## src/rtl/pipeline_stage_ctrl.sv

```systemverilog
// Front-end pipeline control: owns PC, IF/ID and ID/EX registers and applies
// flush/stall requests (flush > stall > advance), with event counters and a stall watchdog.
module pipeline_stage_ctrl #(
    parameter logic [31:0] RESET_PC  = 32'h0000_0000,
    parameter int          CTRL_W    = 16,
    parameter int          COUNT_W   = 16,
    parameter int          MAX_STALL = 8
) (
    input  logic              clk,
    input  logic              rst,
    input  logic              stall,
    input  logic              flush,
    input  logic [31:0]       branch_target,
    input  logic [31:0]       imem_instr,
    input  logic [CTRL_W-1:0] id_ctrl,
    output logic [31:0]       pc,
    output logic [31:0]       if_id_instr,
    output logic [31:0]       if_id_pc,
    output logic              if_id_valid,
    output logic [31:0]       id_ex_instr,
    output logic [CTRL_W-1:0] id_ex_ctrl,
    output logic              id_ex_valid,
    output logic [COUNT_W-1:0] stall_count,
    output logic [COUNT_W-1:0] flush_count,
    output logic              stall_timeout,
    output logic [1:0]        state
);

    localparam int              CS_W     = $clog2(MAX_STALL + 1);
    localparam logic [CS_W-1:0] CS_MAX   = CS_W'(MAX_STALL);
    localparam logic [31:0]     NOP      = 32'h0000_0013;
    localparam logic [1:0]      RUN      = 2'b00;
    localparam logic [1:0]      STALL    = 2'b01;
    localparam logic [1:0]      REDIRECT = 2'b10;

    logic [CS_W-1:0] stall_run;
    logic [CS_W-1:0] stall_run_next;
    logic [31:0]     redirect_pc;

    function automatic logic [COUNT_W-1:0] sat_inc_count(input logic [COUNT_W-1:0] v);
        return (&v) ? v : v + COUNT_W'(1);
    endfunction

    function automatic logic [CS_W-1:0] sat_inc_run(input logic [CS_W-1:0] v);
        return (v >= CS_MAX) ? v : v + CS_W'(1);
    endfunction

    // Targets are word aligned; the low two bits of the request are dropped.
    assign redirect_pc    = branch_target & 32'hFFFF_FFFC;
    assign stall_run_next = sat_inc_run(stall_run);

    always_ff @(posedge clk) begin
        if (rst) begin
            pc            <= RESET_PC;
            if_id_instr   <= NOP;
            if_id_pc      <= '0;
            if_id_valid   <= 1'b0;
            id_ex_instr   <= NOP;
            id_ex_ctrl    <= '0;
            id_ex_valid   <= 1'b0;
            stall_count   <= '0;
            flush_count   <= '0;
            stall_timeout <= 1'b0;
            stall_run     <= '0;
            state         <= RUN;
        end else if (flush) begin
            pc          <= redirect_pc;
            if_id_instr <= NOP;
            if_id_pc    <= '0;
            if_id_valid <= 1'b0;
            id_ex_instr <= NOP;
            id_ex_ctrl  <= '0;
            id_ex_valid <= 1'b0;
            flush_count <= sat_inc_count(flush_count);
            stall_run   <= '0;
            state       <= REDIRECT;
        end else if (stall) begin
            // PC and IF/ID hold; a bubble goes down into ID/EX.
            id_ex_instr <= NOP;
            id_ex_ctrl  <= '0;
            id_ex_valid <= 1'b0;
            stall_count <= sat_inc_count(stall_count);
            stall_run   <= stall_run_next;
            if (stall_run_next >= CS_MAX) begin
                stall_timeout <= 1'b1;
            end
            state <= STALL;
        end else begin
            pc          <= pc + 32'd4;
            if_id_instr <= imem_instr;
            if_id_pc    <= pc;
            if_id_valid <= 1'b1;
            id_ex_instr <= if_id_instr;
            id_ex_ctrl  <= if_id_valid ? id_ctrl : '0;
            id_ex_valid <= if_id_valid;
            stall_run   <= '0;
            state       <= RUN;
        end
    end

endmodule

```

## config.mk

```make
export PLATFORM = asap7
export DESIGN_NAME = pipeline_stage_ctrl
export DESIGN_NICKNAME = d
export VERILOG_FILES = /design/src/rtl/pipeline_stage_ctrl.sv
export SDC_FILE = /design/constraint.sdc
export NUM_CORES = 1
export LEC_CHECK = 0
export BUFFER_PORTS_ARGS = -buffer_cell BUFx2_ASAP7_75t_R
export CAP_MARGIN = 10
export CORE_ASPECT_RATIO = 1.5
export CORE_MARGIN = 0.5
export CORE_UTILIZATION = 52
export CORNER = BC
export DETAILED_ROUTE_END_ITERATION = 16
export GPL_ROUTABILITY_DRIVEN = 0
export GPL_TIMING_DRIVEN = 0
export PLACE_DENSITY = 0.82
export SLEW_MARGIN = 15
export SYNTH_ARGS = -nofsm -noshare
export SYNTH_HDL_FRONTEND = slang
export SYNTH_SLANG_ARGS = --single-unit
```

## constraint.sdc

```tcl
# times in ps, capacitances in fF
create_clock -name clk -period 240 [get_ports clk]
set_clock_uncertainty 10 [all_clocks]
set_input_delay 12 -clock clk [delete_from_list [all_inputs] [get_ports clk]]
set_output_delay 12 -clock clk [all_outputs]
set_load 0.5 [all_outputs]
```

== Yosys cells after proc, flatten, opt, wreduce, memory -nomap -nowiden ==
Index checks and enable logic that the tools add are counted.

* Add/subtract/negate cells: 4
* Multipliers: 0
* Div/mod/pow operators: 0
* Magnitude comparators: 2
* Equality and inequality tests: 1
* Shift-type cells: 0
* Mux-type cells: 5
* Bitwise logic cells: 5
* Reduce and logical (&&, ||, !) cells: 9

{| class="wikitable"
|+ Operator list
! kind !! number
|-
| $mux 32 || 2
|-
| $add 16x1->16 const B || 2
|-
| $add 32x3->32 const B || 1
|-
| $reduce_and 16->1 || 2
|-
| $ge 4x4->1 const B || 2
|-
| $reduce_and 3->1 || 2
|-
| $reduce_or 3->1 || 2
|-
| $not 1->1 || 5
|-
| $add 4x1->4 const B || 1
|-
| $mux 4 || 1
|-
| $reduce_or 4->1 || 1
|-
| $mux 2 || 1
|-
| $ne 2x1->1 const B || 1
|-
| $reduce_and 2->1 || 1
|-
| $reduce_or 2->1 || 1
|-
| $mux 1 || 1
|}

* Bits in registers: 185
* Latch bits: 0
* RAM bits: 0
* ROM bits: 0
* Bits of input ports: 84
* Output and inout bits: 181
* Word-level logic and storage cells: 40
* Memories kept: 0

== Logic depth before layout (Yosys ltp) ==
Gate-level depths: netlist (run 1).

* Depth in word-level cells: 4
* Depth in mapped cells: 6
* Depth with buffers taken out: 5

== Least setup slack after synthesis (run 1) ==
OpenSTA, ideal clock, no wires.

* Path kind: reg-to-reg
* Start: register pc[2]
* End: register pc[17]
* Setup time: 10.1 ps
* Arrival: 199.7 ps
* Data required time: 219.9 ps
* Slack: 20.2 ps
* Cell stages (with the launch flop): 6
* Path buffers: 0
* Clock period less this slack: 219.8 ps
* Path through: DFFHQNx1 > OR4x1 > OR3x1 > OR5x1 > OA21x2 > OA211x2

* Cells in the longest elaborated chain, start to end: 3

{| class="wikitable"
|+ Ends and longest elaborated chain
! what !! line !! text
|-
| start: declaration || 16 || <nowiki>output logic [31:0] pc,</nowiki>
|-
| start signal: assignment || 67 || <nowiki>pc <= redirect_pc;</nowiki>
|-
| start signal: assignment || 89 || <nowiki>pc <= pc + 32'd4;</nowiki>
|-
| $add 32x3->32 || 89 ||
|-
| $mux 32 || 77 || <nowiki>end else if (stall) begin</nowiki>
|-
| $mux 32 || 66 || <nowiki>end else if (flush) begin</nowiki>
|}

No other way between the ends. The select of a mux whose other input is x is not followed.
A chain may end at the register's enable or synchronous reset.

== Worst setup path after layout (run 1) ==
* Start: register pc[2]
* End: register pc[22]

The elaborated chain is that of the path after synthesis.

==> impl_metrics.tcl, run 1 <==
set metrics [dict create \
    yosysTopAreaCell "DFFHQNx1" \
    portBuffers 258 \
    synth.avg_cell_area_um2 0.131 \
    syn_inst 800 \
    ir_drop_v 0.00650 \
    m3_wirelength_um 1860 \
    hold_path_class "input port to register" \
    cap_violations 0 \
    fp.dieArea_um2 231 \
    crit_end "pc[22]$_SDFFE_PP0P_" \
    clk_latency_ps 64 \
    tightest_slew_ps 54.2 \
    nets 1522 \
    area_growth_pct 52.6 \
    die_h_um 18.4 \
    synthArstFlopShare_pct 0 \
    synth_adder_area_share_pct 0 \
    grtUsageTotal_pct 15.4 \
    m2_length_um 1010 \
    cts_tree "built" \
    synth.area.top_cells "DFFHQNx1, AO32x1, INVx1, NOR2x1, BUFx2" \
    drt_first_pass_iters 4 \
    ys_top_cells_by_count "INVx1, DFFHQNx1, AO32x1, BUFx2, NOR2x1" \
    yosys.area.top_type_share_pct 50.4 \
    rrSetupSlack_ps 7 \
    utilization_pct 80.4 \
    viasPerCell 6.75 \
    synth.cell_area_um2 105 \
    cp-start-kind "register" \
    reg2reg_to "pc[22]$_SDFFE_PP0P_" \
    timing.hold.ws_ps -1.21 \
    core_area_um2 199 \
    row_count 64 \
    grt_pass1_vias 9419 \
    violations "hold timing" \
    drt_wl_total_um 3370 \
    reg2regPathDepth 7 \
    slew_headroom_pct 83.1 \
    startpoint "pc[2]$_SDFFE_PP0P_" \
    synth_comb_area_leader "simple AND/OR/NAND/NOR gates" \
    initial_core_util_pct 52.7 \
    synth_xor_area_share_pct 2.76 \
    synth-compound-area-share_pct 15.7 \
    leakage_nw 98.8 \
    required_ps 285 \
    hold_viol_final 1 \
    grt_start_max_net_pins 17 \
    crit_fanout 9 \
    grt_pass1_wl_um 4540 \
    ant_nets 0 \
    setup_violations 0 \
    dp_slack_ps 7.04 \
    slew_violations 0 \
    post_drt_wl_per_cell_um 2.13 \
    vias 10654 \
    crit_type "register to register" \
    synthFlopType "DFFHQNx1" \
    ys_warn_count 1 \
    power.density_nw_per_um2 16400 \
    layout-drive-gt1-share_pct 54.9 \
    max_freq_mhz 4290 \
    clock_path_buffers 2 \
    htreeDepth 4 \
    clockRootBuffer "BUFx4" \
    dr.first_iter.drc_count 210 \
    dp.final_hpwl_um 1900 \
    io_pins 265 \
    antennaDiodeCount 0 \
    fin_ws_ps 6.66 \
    tns_ps 0 \
    ys_seq_area_share_pct 50.4 \
    rsz0062_at_grt "no" \
    rr_startpoint "pc[2]$_SDFFE_PP0P_" \
    period_needed_ps 233 \
    die_x_um 12.6 \
    synth_simple_gate_area_share_pct 19.8 \
    yosysUniqueCellTypes 35 \
    finalCritPeriodShare_pct 97.2 \
    outcome "finished with violations" \
    cts.sinks 181 \
    cp.arrival_ps 279 \
    synth.ff_latch_count 181 \
    cts_buffers 17 \
    synth.most_common_cell "INVx1" \
    nFillCells 785 \
    regArea_um2 52.8 \
    wl_m4_um 330 \
    grt_overflow 0 \
    multi_input_area_um2 40.1 \
    hp-start "branch_target[11]" \
    cp-end-kind "register" \
    path_clk_slew_ps 15 \
    drc 0 \
]
placed cells by master, fill, tap and decap left out, types with 5 or more instances in the layout:
cell / synthesis / final
XNOR2x2: 16 / 16
AO32x1: 74 / 74
OR4x1: 26 / 25
BUFx2: 48 / 665
INVx1: 184 / 184
AND3x1: 26 / 26
OR5x1: 5 / 5
BUFx10: 0 / 16
OA21x2: 7 / 7
DFFHQNx1: 181 / 181
AOI21x1: 5 / 5
OA211x2: 8 / 8
AO21x1: 17 / 17
OR3x1: 30 / 30
NAND2x1: 21 / 21
OR2x2: 18 / 18
NOR2x1: 44 / 44
AO22x1: 7 / 7
OAI21x1: 17 / 17
AND2x2: 36 / 36
flip-flops by register name, summed over array words and instances, names as in the netlist, 2 cells and up:
name         cells
pc              30
stall_count     16
id_ex_ctrl      16
id_ex_instr     32
if_id_instr     32
flush_count     16
state            2
if_id_pc        30
stall_run        4
worst max-delay path, cell delays in order (launching register included):
cell      delay [ps]
DFFHQNx1          50
OR4x2             43
OR4x1             28
BUFx3             20
OR3x1             29
OAI21x1           11
AO32x1            19
BUFx2             13
cell type report:
class,count,area share [%]
flip-flops and latches,181,33.0
clock inverters,5,0.584
inverters,184,5.04
plain buffers,50,2.34
repair buffers,616,28.1
tie cells,4,0.110
multi-input cells,384,25.1
well taps,128,2.34
clock buffers,26,3.36
kinds of logic (layout without fill, tap and decap cells):
| logic type | Yosys count | count (layout) |
|---|---|---|
| compound gates | 143 | 143 |
| xor+xnor | 18 | 18 |
| buf+inv | 234 | 881 |
| flops | 181 | 181 |
| other cells | 1 | 4 |
| simple gates | 223 | 223 |
repair_timing:
item | 4_1_cts | 5_1_grt
setup buffers | 0 | 0
hold endpoints to repair | 92 | 70
hold buffers | 245 | 113
gates resized for setup | 0 | 1
endpoints found under the setup margin | 0 | 1
per-stage QoR:
stage	total power, W	area (um^2)	hold slack (ps)	instances
2_1_floorplan	0.00134	105	4.60	803
3_3_place_gp	0.00142	127	16.4	1189
3_5_place_dp	0.00143	127	16.5	1189
4_1_cts	0.00256	151	-25.5	1465
5_1_grt	0.00265	160	-0.258	1578
6_report	0.00262	160	-1.21	1578
power by group:
group	switching, W	internal, W	total [W]
clock	0.000455	0.000639	0.00109
combinational	0.000137	0.000191	0.000328
sequential	0.0000269	0.00117	0.00120
total	0.000619	0.00200	0.00262
layer usage:
metal	global-route usage, %	up-vias
M3	35.4	960
M2	29.6	5554
M7	0	-
M5	5.48	2
M4	3.56	216
M6	0	0
M1	-	3922
how the worst min path moves through the flow:
| stage | endpoint | slack (ps) | depth (start not counted) |
|---|---|---|---|
| finish | pc[11]$_SDFFE_PP0P_ | -1 | 6 |
| global route | if_id_valid$_SDFFE_PP0N_ | -0.3 | 6 |
| CTS | pc[12]$_SDFFE_PP0P_ | -25 | 4 |
| detailed placement | if_id_instr[21]$_SDFFE_PP0N_ | 17 | 2 |
| global placement | if_id_instr[12]$_SDFFE_PP0N_ | 16 | 2 |
| floorplan | pc[14]$_SDFFE_PP0P_ | 5 | 1 |
(Power assumes the default switching activity.)
==> run 2, diff against run 1 <==
- CORE_ASPECT_RATIO: 1.5 -> 1.4
- CORE_UTILIZATION: 52 -> 32
- PLACE_DENSITY: 0.82 -> default
==> run 2 against run 1 <==
Effect of this change: the run now ends clean; clock power rose by 26%; count of clock-buffer cells in the layout fell by 1; largest cell class unchanged; critical endpoint is now pc[21]$_SDFFE_PP0P_; maximum frequency rose by 1.5%; non-clock buffer count fell by 52; wire length fell by 12%; power rose by 9.7%.
==> impl_metrics.tcl, run 2 (same netlist as run 1, synthesis figures left out) <==
set metrics [dict create \
    cts_buffers 17 \
    layout.cells.most_common_list "BUFx2, INVx1, DFFHQNx1, AO32x1, NOR2x1" \
    reg_top3 "id_ex_instr x32, if_id_instr x32" \
    hold_viol_final 0 \
    grtUsageTotal_pct 9.44 \
    p_clk_share_pct 47.8 \
    power_frac_comb_pct 10.5 \
    cts.sinks 181 \
    path_common_cell "OR4x1" \
    cp.arrival_ps 269 \
    ir_drop_v 0.00879 \
    power.density_nw_per_um2 18100 \
    layout-drive-gt1-share_pct 53.2 \
    power_frac_seq_pct 41.7 \
    layout_commonest_cell "BUFx2" \
    max_freq_mhz 4350 \
    cp-end-kind "register" \
    grt_overflow 0 \
    clock_path_buffers 2 \
    cts_tree "built" \
    post_cts_resized 0 \
    viasPerCell 6.01 \
    initial_core_util_pct 32.2 \
    cap_violations 0 \
    leakage_nw 98.5 \
    swShare_pct 22.6 \
    nFillCells 1647 \
    clk_latency_ps 61 \
    outcome "complete, no violations" \
    rsz0062_at_grt "no" \
    hold_path_class "input port to register" \
    cts_setup_buffers 0 \
    setup_violations 0 \
    nets 1470 \
    io_pins 265 \
    portBuffers 258 \
    period_needed_ps 230 \
    ant_nets 0 \
    core_area_um2 325 \
    tns_ps 0 \
    required_ps 280 \
    path_clk_slew_ps 11 \
    slew_headroom_pct 83.3 \
    die_x_um 16.3 \
    cp-start-kind "register" \
    htreeDepth 4 \
    vias 9360 \
    die_h_um 22.4 \
    p_switching_w 0.000649 \
    multi_input_area_um2 40.1 \
    crit_path_cell_trace "OR4x1, OR4x1, BUFx3, OR3x1, XNOR2x2, AO22x2" \
    timing.hold.ws_ps 1.66 \
    drc 0 \
    fp.dieArea_um2 365 \
    grt_pass1_wl_um 4350 \
    finalCritPeriodShare_pct 95.7 \
    drt_wl_total_um 2970 \
    antennaDiodeCount 0 \
    p_int_w 0.00222 \
    grt_start_max_net_pins 17 \
    row_count 79 \
    dp.final_hpwl_um 2070 \
    tightest_slew_ps 53.5 \
    dr.first_iter.drc_count 191 \
    path_buf_inv 1 \
    slew_violations 0 \
    clockRootBuffer "BUFx8" \
    critPathTopFamily "simple AND/OR/NAND/NOR gates" \
    crit_type "register to register" \
    crit_fanout 9 \
    post_drt_wl_per_cell_um 1.91 \
    regArea_um2 52.8 \
    area_growth_pct 51.5 \
    grt_pass1_vias 8703 \
    worst_path_max_delay_cell "DFFHQNx1" \
    cp_slowest_stage_delay_ps 48 \
    drt_first_pass_iters 3 \
]
==> run 2: cell count changes in the layout (fill, tap and decap cells not counted), moves of 2 or more <==
cell,change
BUFx10,-16
BUFx4f,-2
BUFx2,-50
INVx3,+3
BUFx12,-2
BUFx16f,+16
==> run 2: final cells by class <==
cell class                      count  share of cell area [%]
Sequential cell                   181                    33.3
Timing Repair Buffer              564                    25.9
Multi-Input combinational cell    384                    25.3
Inverter                          184                    5.08
Clock buffer                       25                    4.53
Tap cell                          158                    2.91
Buffer                             50                    2.35
Clock inverter                      7                   0.515
Tie cell                            4                   0.110
==> run 2: final timing paths <==
kind	start	endpoint	slack, ps	depth (start not counted)
worst max-delay path	pc[2]$_SDFFE_PP0P_	pc[21]$_SDFFE_PP0P_	10	6
worst min-delay path	imem_instr[29]	if_id_instr[29]$_SDFFE_PP0N_	2	6
worst max register to register	pc[2]$_SDFFE_PP0P_	pc[21]$_SDFFE_PP0P_	10	6
worst min register to register	if_id_instr[7]$_SDFFE_PP0N_	id_ex_instr[7]$_SDFF_PP0_	22	1
==> run 2: power by group through the flow <==
stage               Clock, W  Combinational [W]  Sequential [W]
floorplan                  0           0.000116         0.00123
global placement           0           0.000197         0.00123
detailed placement         0           0.000198         0.00123
CTS                  0.00139           0.000279         0.00120
global route         0.00142           0.000315         0.00120
finish               0.00137           0.000300         0.00120
==> run 2: tightest hold or removal path, cell delays in order <==
cell    delay, ps
BUFx2          10
BUFx2          12
BUFx2          12
BUFx2          12
AO32x1         13
BUFx2          12
==> run 2: through the flow <==
| step | cell area [um^2] | power, W | setup WS, ps | cells | utilization, % |
|---|---|---|---|---|---|
| after global placement | 128 | 0.00143 | 5.90 | 1219 | 39.5 |
| final | 159 | 0.00287 | 10.2 | 1557 | 48.8 |
| after global routing | 159 | 0.00294 | 4.29 | 1557 | 48.8 |
| after floorplan | 105 | 0.00134 | 20.2 | 803 | - |
| after CTS | 155 | 0.00287 | 11.1 | 1502 | 47.6 |
| after detailed placement | 128 | 0.00143 | 6.32 | 1219 | 39.5 |
==> run 2: layer usage <==
layer	routed length (um)	vias to the layer above	track usage (%)
M1	-	3819	-
M3	1510	533	20.0
M2	1090	4868	20.0
M4	246	140	2.43
M5	114	0	3.38
M7	0	-	0
M6	0	0	0
==> run 2: timing repair <==
item,in CTS,in global routing
hold endpoints to repair,87,51
hold buffers,251,55
endpoints found under the setup margin,0,0
==> run 3, diff against run 2 <==
- CELL_PAD_IN_SITES_DETAIL_PLACEMENT: default -> 0
- CELL_PAD_IN_SITES_GLOBAL_PLACEMENT: default -> 1
- PLACE_DENSITY_LB_ADDON: default -> 0.1
==> run 3 against run 2 <==
Effect of this change: combinational power rose by 2%; wire length rose by 3.3%; hold slack got worse by 0.090 ps; final area rose by 1.3%; maximum frequency fell by 1.2%; utilization rose by 0.61 points; register-to-register slack got worse by 3 ps; count of clock-buffer cells in the layout fell by 5; critical path depth rose by 1; worst setup slack got worse by 2.8 ps; die area did not move; via count rose by 1.0%.
==> impl_metrics.tcl, run 3 (same netlist as run 1, synthesis figures left out) <==
set metrics [dict create \
    placedInstanceArea_um2 128 \
    layout.cells.most_common_list "BUFx2, INVx1, DFFHQNx1, AO32x1, NOR2x1" \
    dp.final_hpwl_um 2190 \
    m3_wirelength_um 1530 \
    ant_nets 0 \
    clockRootBuffer "BUFx8" \
    cp-end-kind "register" \
    wl_m4_um 221 \
    cp-start-kind "register" \
    antennaDiodeCount 0 \
    reg_top3 "id_ex_instr x32, if_id_instr x32" \
    area_growth_pct 53.4 \
    crit_fanout 9 \
    nFillCells 1718 \
    drt_wl_total_um 3070 \
    grt_overflow 0 \
    nets 1483 \
    startpoint "pc[2]$_SDFFE_PP0P_" \
    required_ps 282 \
    htreeDepth 4 \
    crit_type "register to register" \
    grt_pass1_wl_um 4480 \
    die_h_um 22.4 \
    initial_core_util_pct 32.2 \
    layout-drive-gt1-share_pct 53.8 \
    tightest_slew_ps 52.9 \
    ir_drop_v 0.00764 \
    hold_viol_final 0 \
    core_area_um2 325 \
    clk_latency_ps 61 \
    outcome "complete, no violations" \
    cts_tree "built" \
    dr.first_iter.drc_count 129 \
    rsz0062_at_grt "no" \
    slew_headroom_pct 83.5 \
    hold_path_class "input port to register" \
    cts_buffers 17 \
    cap_violations 0 \
    die_x_um 16.3 \
    finalCritPeriodShare_pct 96.9 \
    leakage_nw 99.2 \
    post_drt_wl_per_cell_um 1.95 \
    tns_ps 0 \
    viasPerCell 6.02 \
    max_freq_mhz 4300 \
    layout_commonest_cell "BUFx2" \
    slew_violations 0 \
    m2_length_um 1220 \
    drt_first_pass_iters 4 \
    row_count 79 \
    vias 9454 \
    drc 0 \
    grt_pass1_vias 8645 \
    io_pins 265 \
    portBuffers 258 \
    hp-start "branch_target[10]" \
    fin_area_um2 160 \
    period_needed_ps 233 \
    grt_start_max_net_pins 19 \
    path_clk_slew_ps 14 \
    grtUsageTotal_pct 9.85 \
    rr_startpoint "pc[2]$_SDFFE_PP0P_" \
    fp.dieArea_um2 365 \
    cp.arrival_ps 275 \
    setup_violations 0 \
    clock_path_buffers 2 \
    power.density_nw_per_um2 18000 \
    cts.sinks 181 \
]
-- run 3: area by class of cell --
class	count	area [um^2]	area share (%)
clock buffers	20	6.30	3.92
well taps	158	4.61	2.87
clock inverters	12	2.71	1.69
repair buffers	577	42.1	26.2
multi-input cells	384	40.1	25.0
inverters	184	8.05	5.01
flip-flops and latches	181	52.8	32.9
tie cells	4	0.175	0.109
plain buffers	50	3.73	2.33
-- run 3: final timing paths --
kind / endpoint / slack, ps / depth (start not counted)
max: pc[22]$_SDFFE_PP0P_ / 7 / 7
min: pc[10]$_SDFFE_PP0P_ / 2 / 6
max reg2reg: pc[22]$_SDFFE_PP0P_ / 7 / 7
min reg2reg: id_ex_instr[17]$_SDFF_PP0_ / 23 / 1
-- run 3: report_power, final --
group          switching [W]  internal [W]
clock network       0.000573      0.000806
registers          0.0000256       0.00117
logic               0.000125      0.000180
total               0.000723       0.00216
-- run 3: repair_timing --
action,CTS,global route
setup buffers,0,0
gates resized for setup,0,2
setup endpoints to repair,0,3
hold buffers,252,67
hold endpoints to repair,88,53
-- run 3: critical path, cell delays in order, from the launching register on --
cell and delay [ps]:
DFFHQNx2 51, OR4x2 41, OR4x1 28, BUFx3 20, OR3x1 29, OAI21x1 10
AO32x1 18, BUFx2 13
-- run 3: through the flow --
stage | hold WS, ps | total power (W) | utilization, % | cells | setup slack [ps]
4_1_cts | -14.1 | 0.00288 | 47.9 | 1503 | 2.85
6_report | 1.57 | 0.00288 | 49.4 | 1570 | 7.47
3_3_place_gp | 16.3 | 0.00143 | 39.5 | 1219 | 2.06
3_5_place_dp | 16.4 | 0.00143 | 39.5 | 1219 | 2.20
2_1_floorplan | 4.60 | 0.00134 | - | 803 | 20.2
5_1_grt | -1.45 | 0.00295 | 49.4 | 1570 | 0.906
-- run 3: layer usage --
| metal | part of all wire, % | up-vias | global-route usage (%) |
|---|---|---|---|
| M7 | 0 | - | 0 |
| M6 | 0 | 0 | 0 |
| M5 | 3.2 | 0 | 3.22 |
| M4 | 7.2 | 123 | 2.47 |
| M3 | 50 | 519 | 20.6 |
| M2 | 40 | 4967 | 21.6 |
| M1 | - | 3845 | - |
